### config.mk
export PLATFORM = ihp-sg13g2
export DESIGN_NAME = time_pulse_gen_flat
export DESIGN_NICKNAME = d
export VERILOG_FILES = /design/src/rtl/agc_timing_pkg.sv /design/src/rtl/time_pulse_gen_if.sv /design/src/rtl/tpg_step_sync.sv /design/src/rtl/time_pulse_gen.sv /design/src/flat_wrapper.sv
export SDC_FILE = /design/constraint.sdc
export NUM_CORES = 1
export LEC_CHECK = 0
export BUFFER_PORTS_ARGS = -buffer_cell sg13g2_buf_2
export CORE_MARGIN = 24
export CORE_UTILIZATION = 50
export DETAILED_ROUTE_END_ITERATION = 7
export PLACE_DENSITY = 0.75
export SETUP_SLACK_MARGIN = 0.4
export SLEW_MARGIN = 40
export SYNTH_ARGS = -nofsm -noshare
export SYNTH_HDL_FRONTEND = slang
export SYNTH_SLANG_ARGS = --single-unit
### constraint.sdc
create_clock -name CLOCK -period 1.2 [get_ports CLOCK]
set_clock_uncertainty 0.2 [all_clocks]
set_input_delay 0.06 -clock CLOCK [delete_from_list [all_inputs] [get_ports CLOCK]]
set_output_delay 0.06 -clock CLOCK [all_outputs]
set_load 0.01 [all_outputs]
### src/rtl/agc_timing_pkg.sv
// Shared AGC timing definitions: time-pulse count, sequencer states, one-hot helper.
package agc_timing_pkg;
  localparam int TP_COUNT = 12;

  typedef enum logic [1:0] {
    RUN   = 2'd0,
    STALL = 2'd1,
    STEP  = 2'd2
  } tpg_state_e;

  function automatic logic [TP_COUNT:1] tp_onehot(input logic [3:0] tp);
    tp_onehot = TP_COUNT'(1) << (tp - 4'd1);
  endfunction
endpackage

### src/rtl/time_pulse_gen_if.sv
// Time pulse generator control/status bundle; the sequencer sits on the slave side.
interface time_pulse_gen_if;
  import agc_timing_pkg::*;
  logic                STRT2;
  logic                STOP_;
  logic [TP_COUNT:1]   T;
  logic [TP_COUNT:1]   T_;
  logic                PHS2_;
  logic                PHS4_;
  logic                GOJAM;
  logic                STOPPED;

  modport master (output STRT2, STOP_, input T, T_, PHS2_, PHS4_, GOJAM, STOPPED);
  modport slave  (input STRT2, STOP_, output T, T_, PHS2_, PHS4_, GOJAM, STOPPED);
endinterface

### src/rtl/tpg_step_sync.sv
// MSTEP two-flop synchronizer plus rising-edge detect (built only with TPG_SINGLE_STEP_EN).
module tpg_step_sync (
  input  logic CLOCK,
  input  logic rst_,
  input  logic MSTEP,
  output logic step_rise
);
  // sh[1:0] is the synchronizer, sh[2] holds the previous synchronized level
  logic [2:0] sh;

  always_ff @(posedge CLOCK or negedge rst_) begin
    if (!rst_) sh <= '0;
    else       sh <= {sh[1:0], MSTEP};
  end

  assign step_rise = sh[1] & ~sh[2];
endmodule

### src/rtl/time_pulse_gen.sv
// AGC time pulse sequencer: T01..T12 ring, phase strobes, GOJAM and stop/stall control.
// Define TPG_SINGLE_STEP_EN to add the MSTEP input and the single-MCT STEP state.
module time_pulse_gen
  import agc_timing_pkg::*;
#(
  parameter int DIV = 2
) (
  input  logic CLOCK,
  input  logic rst_,
`ifdef TPG_SINGLE_STEP_EN
  input  logic MSTEP,
`endif
  time_pulse_gen_if.slave tp_bus
);
  localparam int              PH_W    = (DIV > 2) ? $clog2(DIV) : 1;
  localparam logic [PH_W-1:0] PH_LAST = PH_W'(DIV - 1);
  localparam logic [3:0]      TP_LAST = 4'(TP_COUNT);

  logic [3:0]        tp, tp_n;
  logic [PH_W-1:0]   ph, ph_n;
  tpg_state_e        state, state_n;
  logic              wrap, gojam_n, run_n;
  logic              gojam_q, stopped_q, phs2_q, phs4_q;
  logic [TP_COUNT:1] t_q, tn_q;

`ifdef TPG_SINGLE_STEP_EN
  logic step_rise;

  tpg_step_sync u_step_sync (
    .CLOCK     (CLOCK),
    .rst_      (rst_),
    .MSTEP     (MSTEP),
    .step_rise (step_rise)
  );
`endif

  // STEP sequences exactly like RUN; only the way it is entered differs.
  // A stall is left on any clock that samples STOP_=1 or STRT2=1.
  always_comb begin
    state_n = state;
    tp_n    = tp;
    ph_n    = ph;
    wrap    = 1'b0;
    if (state == STALL) begin
      if (tp_bus.STRT2 || tp_bus.STOP_) begin
        state_n = RUN;
        wrap    = 1'b1;
      end
`ifdef TPG_SINGLE_STEP_EN
      else if (step_rise) begin
        state_n = STEP;
        wrap    = 1'b1;
      end
`endif
    end else if (ph != PH_LAST) begin
      ph_n = ph + 1'b1;
    end else if (tp != TP_LAST) begin
      tp_n = tp + 4'd1;
      ph_n = '0;
    end else if (!tp_bus.STOP_) begin
      state_n = STALL;
    end else begin
      state_n = RUN;
      wrap    = 1'b1;
    end
    if (wrap) begin
      tp_n = 4'd1;
      ph_n = '0;
    end
    gojam_n = tp_bus.STRT2 | (gojam_q & ~wrap);
    run_n   = (state_n != STALL);
  end

  // Outputs are registered from next-state values so every pin comes off a flop
  always_ff @(posedge CLOCK or negedge rst_) begin
    if (!rst_) begin
      state     <= RUN;
      tp        <= TP_LAST;
      ph        <= PH_LAST;
      gojam_q   <= 1'b1;
      stopped_q <= 1'b0;
      t_q       <= tp_onehot(TP_LAST);
      tn_q      <= ~tp_onehot(TP_LAST);
      phs2_q    <= 1'b1;
      phs4_q    <= 1'b0;
    end else begin
      state     <= state_n;
      tp        <= tp_n;
      ph        <= ph_n;
      gojam_q   <= gojam_n;
      stopped_q <= ~run_n;
      t_q       <= tp_onehot(tp_n);
      tn_q      <= ~tp_onehot(tp_n);
      phs2_q    <= ~(run_n && (ph_n == '0));
      phs4_q    <= ~(run_n && (ph_n == PH_LAST));
    end
  end

  assign tp_bus.T       = t_q;
  assign tp_bus.T_      = tn_q;
  assign tp_bus.PHS2_   = phs2_q;
  assign tp_bus.PHS4_   = phs4_q;
  assign tp_bus.GOJAM   = gojam_q;
  assign tp_bus.STOPPED = stopped_q;
endmodule

### src/flat_wrapper.sv
// flat-port wrapper written by rule: the top's interface ports become plain ports
module time_pulse_gen_flat import agc_timing_pkg::*;
#(
  parameter int DIV = 2
)
  (CLOCK, rst_, tp_bus_STRT2, tp_bus_STOP_, tp_bus_T, tp_bus_T_, tp_bus_PHS2_, tp_bus_PHS4_, tp_bus_GOJAM, tp_bus_STOPPED);
  time_pulse_gen_if tp_bus_i ();
  input  logic CLOCK;
  input  logic rst_;
  input wire logic [$bits(tp_bus_i.STRT2)-1:0] tp_bus_STRT2;
  input wire logic [$bits(tp_bus_i.STOP_)-1:0] tp_bus_STOP_;
  output wire logic [$bits(tp_bus_i.T)-1:0] tp_bus_T;
  output wire logic [$bits(tp_bus_i.T_)-1:0] tp_bus_T_;
  output wire logic [$bits(tp_bus_i.PHS2_)-1:0] tp_bus_PHS2_;
  output wire logic [$bits(tp_bus_i.PHS4_)-1:0] tp_bus_PHS4_;
  output wire logic [$bits(tp_bus_i.GOJAM)-1:0] tp_bus_GOJAM;
  output wire logic [$bits(tp_bus_i.STOPPED)-1:0] tp_bus_STOPPED;
  assign tp_bus_i.STRT2 = tp_bus_STRT2;
  assign tp_bus_i.STOP_ = tp_bus_STOP_;
  assign tp_bus_T = tp_bus_i.T;
  assign tp_bus_T_ = tp_bus_i.T_;
  assign tp_bus_PHS2_ = tp_bus_i.PHS2_;
  assign tp_bus_PHS4_ = tp_bus_i.PHS4_;
  assign tp_bus_GOJAM = tp_bus_i.GOJAM;
  assign tp_bus_STOPPED = tp_bus_i.STOPPED;
  time_pulse_gen #(.DIV(DIV)) u_core (.CLOCK(CLOCK), .rst_(rst_), .tp_bus(tp_bus_i));
endmodule
==> impl_metrics.ini, run 1 <==
[sta]
setup_tns_ps = 0
rsz0062_at_grt = yes
worstMarginPinSlew_ps = 217
drv_fanout = 0
timing.final.max_slew_violations = 0
hold_viol_final = 0
fin_crit_ps = 1160
relSlewSlack = 0.913
finalSetupViolations = 0
hold_ws_ps = 38.7
min_period_over_period = 0.970
timing.fmax_mhz = 859

[routing]
vias = 1166
drt-total-wl_mm = 4.98
ant_nets = 0
wl_metal4_um = 220
viasPerCell = 5.53
drc_errors = 0
metal2Wirelength_mm = 2.83
wl_per_cell_um = 23.6
first_pass_iters = 4
drt-initial-drc-count = 84
dr_wl_metal3_mm = 1.93

[layout]
fin_area_mm2 = 0.00358
antenna_cells = 0
syn_to_final_growth_pct = 38.5
num-nets-final = 212
drive_above_1_share = 0.422
fin_cells = 211

[pwr]
p_int_mw = 3.03
ir_worst_vdd_v = 0.00458
seqPwrFrac = 0.549
p_per_area_mw_per_mm2 = 1150
p_sw_mw = 1.07
clkPwrFrac = 0.131
combPwrFrac = 0.320
power_mw = 4.10
p_leak_nw = 107
switching_share = 0.262

[die]
n_tap_cell = 0
die_w_um = 120
boundaryPins = 32
rows = 18
dieArea_mm2 = 0.0144
start_util = 0.531
core_area_mm2 = 0.00487
die_y_um = 120

[clocking]
root_buffer = buf_4
cts_buffers = 9
cts_sinks = 35
clk_path_buf_depth = 2
htreeDepth = 3
tritoncts = built
clk_latency_ps = 220
clk_pin_slew_worst_paths_ps = 40

[synth]
netlist_instances = 130
synth_area_mm2 = 0.00258
yosysWarnings = 1
avgSynthCellArea_um2 = 19.9
synthesis.nets = 134
synthDistinctLibCells = 26
yosysSeqAreaShare = 0.664
ys_seq_elements = 35

[worst_setup_path]
critPathTopFamily = simple AND/OR/NAND/NOR gates
path_cells = nor2b_2 -> buf_1 -> nor3_2 -> o21ai_1 -> buf_2 -> nor3_2
startpoint_type = register
crit_start = u_core.state[0]$_DFF_PN0_
crit_type = register to register
cp_max_fo = 5
timing.critical_path.mode_cell = nor3_2
crit_slowest_cell = dfrbpq_2
worst-path-buf-inv = 2
cp_data_required_time_ps = 1090
max_stage_delay_ps = 200
worstSetupEndpointType = register
r2r-start = u_core.state[0]$_DFF_PN0_
cp.arrival_ps = 1050

[global_routing]
grt.total_usage = 0.0525
grt_max_degree = 9
grt_pass1_wl_mm = 8.01
grt.overflow.total = 0
grt_pass1_vias = 1195
antenna_found_initial = 0

[placement]
place.gp.congestion = 0.521
hpwl_mm = 3.22
numPlacedInstances = 167
dpl_cell_area_mm2 = 0.00290
portBuffers = 31

[run]
drv_cap = 0

[run_status]
status = complete, no violations

[hold_path]
hp-class = input port to asynchronous set/reset pin
flip-flops by register name, indices dropped and copies added (netlist names):
| signal | count |
|---|---|
| u_core.state | 2 |
| u_core.tp_bus.GOJAM | 1 |
| u_core.tp_bus.PHS2_ | 1 |
| u_core.tp_bus.STOPPED | 1 |
| u_core.tp_bus.T | 12 |
| u_core.ph | 1 |
| u_core.tp_bus.PHS4_ | 1 |
| u_core.tp | 4 |
| u_core.tp_bus.T_ | 12 |
area by class of cell:
| cell class | count | area (µm²) |
|---|---|---|
| sequential | 35 | 1730 |
| fill | 208 | 1290 |
| multi-input combinational | 71 | 807 |
| timing repair buffer | 72 | 771 |
| clock buffer | 9 | 131 |
| inverter | 19 | 114 |
| clock inverter | 5 | 27.2 |
cells by family (layout without fill, tap and decap cells):
family / Yosys count / count (layout) / synth area share
xor+xnor: 2 / 2 / 0.0112
compound gates: 17 / 17 / 0.0660
simple gates: 51 / 51 / 0.182
flops: 35 / 35 / 0.664
mux: 1 / 1 / 0.00703
buf+inv: 24 / 105 / 0.0696
power groups by stage:
| stage | clock [mW] | sequential (mW) | combinational, mW |
|---|---|---|---|
| global route | 0.610 | 2.27 | 1.45 |
| finish | 0.538 | 2.25 | 1.31 |
| detailed placement | 0 | 2.25 | 0.964 |
| floorplan | 0 | 2.23 | 0.653 |
| CTS | 0.555 | 2.25 | 1.18 |
| global placement | 0 | 2.24 | 0.940 |
repair_timing:
action,CTS,global route
endpoints found under the hold margin,12,0
hold buffers,3,0
endpoints found under the setup margin,35,69
pin swaps,24,11
setup buffers,21,6
resized for setup,30,13
synth_stat cells:
cell type	number	area, µm²
nand2_1	9	65.3
buf_4	3	43.5
a221oi_1	1	14.5
a21o_1	1	12.7
nand3_1	3	27.2
and2_1	2	18.1
nand3b_1	4	50.8
buf_2	1	9.07
xnor2_1	2	29.0
mux2_1	1	18.1
nand2b_2	1	14.5
nor4_2	1	21.8
buf_8	1	23.6
or4_1	1	14.5
a21oi_1	5	45.4
a22oi_1	4	43.4
nor2_1	12	87.1
or2_1	1	9.07
nor3_1	7	63.5
dfrbpq_1	35	1710
o21ai_1	6	54.4
nor2b_1	5	45.4
nor2b_2	1	12.7
inv_1	19	103
nand2b_1	2	18.1
nor4_1	2	21.8
cells in the final DEF (no fill, tap or decap), types with 5 or more instances in the layout:
| master | netlist | final |
|---|---|---|
| buf_1 | 0 | 26 |
| buf_2 | 1 | 33 |
| buf_4 | 3 | 9 |
| buf_8 | 1 | 10 |
| dfrbpq_1 | 35 | 29 |
| dfrbpq_2 | 0 | 6 |
| inv_1 | 19 | 18 |
| inv_2 | 0 | 6 |
| nand2_2 | 0 | 5 |
| nor2_1 | 12 | 8 |
| nor3_2 | 0 | 6 |
| o21ai_1 | 6 | 6 |
stage by stage:
step,util,setup slack [ps]
final,0.735,36.3
after global routing,0.735,-19.0
after CTS,0.711,93.9
after detailed placement,0.597,7.81
after global placement,0.597,65.3
after floorplan,-,168
worst reg2reg max path, delay by kind of cell (launching register included):
kind                   cells  stage delay, ps
AO/OA/AOI/OAI              1              80
AND/OR/NAND/NOR            3             360
buffers and inverters      2             200
flip-flops                 1             200
routing by layer:
metal,GRT usage,vias to the layer above,part of all wire
Metal1,-,611,-
Metal2,0.138,518,0.57
Metal3,0.0765,37,0.39
Metal4,0.00365,0,0.044
Metal5,0,-,0
worst paths after layout:
kind / to / slack, ps / cells after the start
worst max-delay path: u_core.tp_bus.T[7]$_DFF_PN0_ / 40 / 6
worst min-delay path: u_core.state[0]$_DFF_PN0_ / 40 / 2
worst max register to register: u_core.tp_bus.T[7]$_DFF_PN0_ / 40 / 6
worst min register to register: u_core.state[1]$_DFF_PN0_ / 120 / 2
max in group asynchronous: u_core.tp_bus.T_[4]$_DFF_PN1_ / 470 / 4
min in group CLOCK: u_core.tp_bus.T_[6]$_DFF_PN1_ / 70 / 5
Power figures use the tool's default switching activity.
==> run 2, diff against run 1 <==
- CORE_ASPECT_RATIO: not set -> 1.25
- CTS_CLUSTER_DIAMETER: not set -> 50
- REMOVE_ABC_BUFFERS: not set -> 1
==> run 2 against run 1 <==
Net effect:
- the flow now finishes with violations (negative hold slack)
- sequential share of layout area is 0.12 points lower
- sequential cell count stayed put
- core utilization is 0.87 points higher
- largest cell class unchanged
==> impl_metrics.ini, run 2 (synthesis gave the netlist of run 1 again) <==
[layout]
final_cell_mix = buf_2 (46), dfrbpq_1 (28), buf_1 (23)
num-nets-final = 219
layout_commonest_cell = buf_2
drive_above_1_share = 0.459
syn_to_final_growth_pct = 39.0
fin_cells = 218
antenna_cells = 0

[clocking]
cts_sinks = 35
cts_buffers = 9
htreeDepth = 3
tritoncts = built
clk_path_buf_depth = 2
clk_latency_ps = 220
root_buffer = buf_4
clk_pin_slew_worst_paths_ps = 40

[sta]
relSlewSlack = 0.909
hold_ws_ps = -4.05
finalSetupViolations = 0
worstMarginPinSlew_ps = 228
drv_fanout = 0
hold_viol_final = 3
timing.final.max_slew_violations = 0
timing.fmax_mhz = 860
fin_ws_ps = 37.4
fin_crit_ps = 1160
min_period_over_period = 0.969
rsz0062_at_grt = yes

[pwr]
combPwrFrac = 0.337
ir_worst_vdd_v = 0.00599
p_sw_mw = 1.16
p_int_mw = 3.08
power_mw = 4.24
clkPwrFrac = 0.130
seqPwrFrac = 0.534
p_leak_nw = 103
switching_share = 0.274
p_per_area_mw_per_mm2 = 1180

[global_routing]
grt.overflow.total = 0
grt_pass1_wl_mm = 7.98
grt_max_degree = 9
grt.total_usage = 0.0534
grt_pass1_vias = 1177
antenna_found_initial = 0

[worst_setup_path]
worst-path-buf-inv = 2
crit_slowest_cell = dfrbpq_2
max_stage_delay_ps = 190
worstSetupEndpointType = register
cp_data_required_time_ps = 1090
startpoint_type = register
crit_type = register to register
critPathTopFamily = simple AND/OR/NAND/NOR gates
cp.arrival_ps = 1050
path_cells = nor2b_2 -> buf_2 -> nor3_2 -> nor2_2 -> buf_1 -> o21ai_1
cp_max_fo = 6

[die]
boundaryPins = 32
die_y_um = 128
die_w_um = 112
n_tap_cell = 0
rows = 20
start_util = 0.535
dieArea_mm2 = 0.0144
core_area_mm2 = 0.00483

[run]
drv_cap = 0

[routing]
vias = 1257
drt-initial-drc-count = 94
drc_errors = 0
first_pass_iters = 4
viasPerCell = 5.77
wl_per_cell_um = 25.8
ant_nets = 0
drt-total-wl_mm = 5.63

[run_status]
violations = negative hold slack
status = complete, but fails checks

[placement]
numPlacedInstances = 170
place.gp.congestion = 0.510
hpwl_mm = 3.49
dp_slack_ps = -22.8
portBuffers = 31

[hold_path]
hp-class = input port to asynchronous set/reset pin
## run 2: cell count changes in the layout (fill, tap and decap cells not counted), moves of 2 or more
cell	change
nor2_2	+4
a21oi_2	+2
inv_1	+2
buf_4	+2
nand2_1	+2
a21oi_1	-2
buf_8	-5
buf_1	-3
inv_2	-2
buf_2	+13
nor2_1	-4
nand2_2	-2
## run 2: path summary, 6_finish.rpt
kind                                          startpoint                            end  slack, ps  cells past startpoint
min                                                 rst_         u_core.tp[2]$_DFF_PN1_         -4                      3
max                            u_core.state[0]$_DFF_PN0_  u_core.tp_bus.T_[1]$_DFF_PN1_         40                      6
max in group asynchronous                           rst_      u_core.state[1]$_DFF_PN0_        420                      3
min in group CLOCK                          tp_bus_STOP_  u_core.tp_bus.T_[1]$_DFF_PN1_         60                      5
max reg2reg                    u_core.state[0]$_DFF_PN0_  u_core.tp_bus.T_[1]$_DFF_PN1_         40                      6
min reg2reg                u_core.tp_bus.GOJAM$_DFF_PN1_  u_core.tp_bus.GOJAM$_DFF_PN1_        110                      2
## run 2: repair_timing
action / in CTS / in global routing
setup buffers: 22 / 8
setup endpoints to repair: 35 / 63
gates resized for setup: 30 / 27
cloned: 0 / 0
hold buffers: 2 / 2
pin swaps: 20 / 12
endpoints found under the hold margin: 12 / 7
## run 2: worst reg2reg max path, stage by stage (launching register included)
cell and delay [ps]:
dfrbpq_2 190, nor2b_2 110, buf_2 90, nor3_2 160, nor2_2 120, buf_1 90, o21ai_1 80
## run 2: layout make-up
type / count / area (µm²)
clock buffers: 9 / 131
fillers: 210 / 1240
repair buffers: 79 / 780
multi-input cells: 71 / 813
inverters: 19 / 111
flip-flops and latches: 35 / 1730
clock inverters: 5 / 27.2
## run 2: layer usage
layer,GRT usage,routed length (µm),vias to the layer above
Metal5,0,0,-
Metal2,0.155,3180,566
Metal1,-,-,625
Metal4,0.00338,433,0
Metal3,0.0675,2020,66
## run 2: power groups by stage
| stage | Sequential [mW] | Clock (mW) | Combinational, mW |
|---|---|---|---|
| after floorplan | 2.29 | 0 | 0.480 |
| after global placement | 2.24 | 0 | 0.936 |
| after detailed placement | 2.25 | 0 | 0.968 |
| after CTS | 2.25 | 0.555 | 1.20 |
| after global routing | 2.29 | 0.607 | 1.56 |
| final | 2.26 | 0.549 | 1.43 |
## run 2: through the flow
stage	util	setup TNS, ps	hold WS (ps)	cell area (µm²)
2_1_floorplan	-	0	-87.3	2510
3_3_place_gp	0.602	0	10.5	2910
3_5_place_dp	0.602	-45.5	16.0	2910
4_1_cts	0.701	0	-211	3380
5_1_grt	0.744	-17.4	-4.57	3590
6_report	0.744	0	-4.05	3590
==> run 3, diff against run 2 <==
- CORE_UTILIZATION: 50 -> 53
- PLACE_DENSITY: 0.75 -> 0.79
==> run 3 against run 2 <==
Net effect:
- the run still ends with negative hold slack unresolved
- final area shrank 1.6%
- first-iteration DRC count increased by 11%
- cell count shrank 2.8%
- highest routed layer unchanged
==> impl_metrics.ini, run 3 (synthesis gave the netlist of run 1 again) <==
[run_status]
status = complete, but fails checks
violations = negative hold slack

[placement]
dpl_cell_area_mm2 = 0.00290
dp_slack_ps = 6.44
numPlacedInstances = 169
portBuffers = 31
hpwl_mm = 3.38
place.gp.congestion = 0.530

[worst_setup_path]
cp.arrival_ps = 1040
cp_max_fo = 5
timing.rr.end = u_core.tp_bus.T[5]$_DFF_PN0_
endpoint = u_core.tp_bus.T[5]$_DFF_PN0_
reg2reg_slack_ps = 30
crit_start = u_core.state[0]$_DFF_PN0_
ff2ff_path_depth = 5
startpoint_type = register
worstSetupEndpointType = register
crit_type = register to register
cp_data_required_time_ps = 1070
r2r-start = u_core.state[0]$_DFF_PN0_

[routing]
dr_wl_metal3_mm = 2.01
drc_errors = 0
metal2Wirelength_mm = 2.77
drt-total-wl_mm = 5.36
first_pass_iters = 4
wl_per_cell_um = 25.3
ant_nets = 0
vias = 1221
drt-initial-drc-count = 104
viasPerCell = 5.76
wl_metal4_um = 581

[layout]
seqCellArea_mm2 = 0.00173
fin_cells = 212
fillers = 164
syn_to_final_growth_pct = 36.8
antenna_cells = 0
multi_input_area_um2 = 807
finish.utilization = 0.788
final_cell_mix = buf_2 (39), dfrbpq_1 (29), buf_1 (24)
drive_above_1_share = 0.415
fin_area_mm2 = 0.00353
layout_commonest_cell = buf_2
num-nets-final = 213

[die]
n_tap_cell = 0
dieArea_mm2 = 0.0139
core_area_mm2 = 0.00448
rows = 19
die_y_um = 126
die_w_um = 110
boundaryPins = 32
start_util = 0.576

[clocking]
root_buffer = buf_4
htreeDepth = 3
clk_latency_ps = 220
tritoncts = built
cts_buffers = 9
cts_sinks = 35
clk_path_buf_depth = 2
clk_pin_slew_worst_paths_ps = 40

[hold_path]
hp-class = input port to register

[global_routing]
grt_max_degree = 9
grt_pass1_vias = 1151
grt.overflow.total = 0
grt.total_usage = 0.0552
antenna_found_initial = 0
grt_pass1_wl_mm = 8.11

[sta]
fin_crit_ps = 1170
timing.fmax_mhz = 858
worstMarginPinSlew_ps = 267
setup_tns_ps = 0
drv_fanout = 0
timing.final.max_slew_violations = 0
min_period_over_period = 0.972
rsz0062_at_grt = yes
finalSetupViolations = 0
relSlewSlack = 0.893
hold_ws_ps = -207
hold_viol_final = 3
fin_ws_ps = 34.1

[run]
drv_cap = 0

[pwr]
p_per_area_mw_per_mm2 = 1170
p_leak_nw = 87.9
ir_worst_vdd_v = 0.00758
power_mw = 4.13
run 3: cell types whose count changed in the layout (fill, tap and decap cells not counted), sizes merged:
cell,change
buf,-6
run 3: final cells by class:
class                      count  share of cell area
sequential                    35               0.489
multi-input combinational     71               0.229
timing repair buffer          73               0.208
clock buffer                   9              0.0370
inverter                      19              0.0303
clock inverter                 5             0.00771
run 3: critical path, stage by stage, from the launching register on:
cell      delay (ps)
dfrbpq_2         190
nor2b_2          110
o21ai_1          130
buf_2            150
nand2_2          110
nor4_2           130
run 3: layer usage:
layer,share of wire,GRT usage
Metal2,0.52,0.156
Metal3,0.37,0.0720
Metal4,0.11,0.00410
Metal5,0,0
run 3: worst min-delay path by stage:
stage	startpoint	endpoint	slack, ps	cells after the start
finish	tp_bus_STRT2	u_core.tp_bus.GOJAM$_DFF_PN1_	-210	2
global route	tp_bus_STRT2	u_core.tp_bus.GOJAM$_DFF_PN1_	-220	2
CTS	tp_bus_STRT2	u_core.tp_bus.GOJAM$_DFF_PN1_	-220	2
detailed placement	tp_bus_STRT2	u_core.tp_bus.GOJAM$_DFF_PN1_	20	2
global placement	tp_bus_STRT2	u_core.tp_bus.GOJAM$_DFF_PN1_	8	2
floorplan	tp_bus_STRT2	u_core.tp_bus.GOJAM$_DFF_PN1_	-90	1
run 3: timing repair:
| item | 4_1_cts | 5_1_grt |
|---|---|---|
| cloned | 0 | 0 |
| hold endpoints to repair | 9 | 5 |
| setup buffers | 21 | 5 |
| hold buffers | 2 | 1 |
| gates resized for setup | 34 | 12 |
| pin swaps | 24 | 6 |
| endpoints found under the setup margin | 35 | 44 |
run 3: where the power goes:
group	total [mW]	switching, mW	internal (mW)
registers	2.25	0.132	2.12
logic	1.33	0.712	0.615
clock network	0.553	0.266	0.287
total	4.13	1.11	3.02
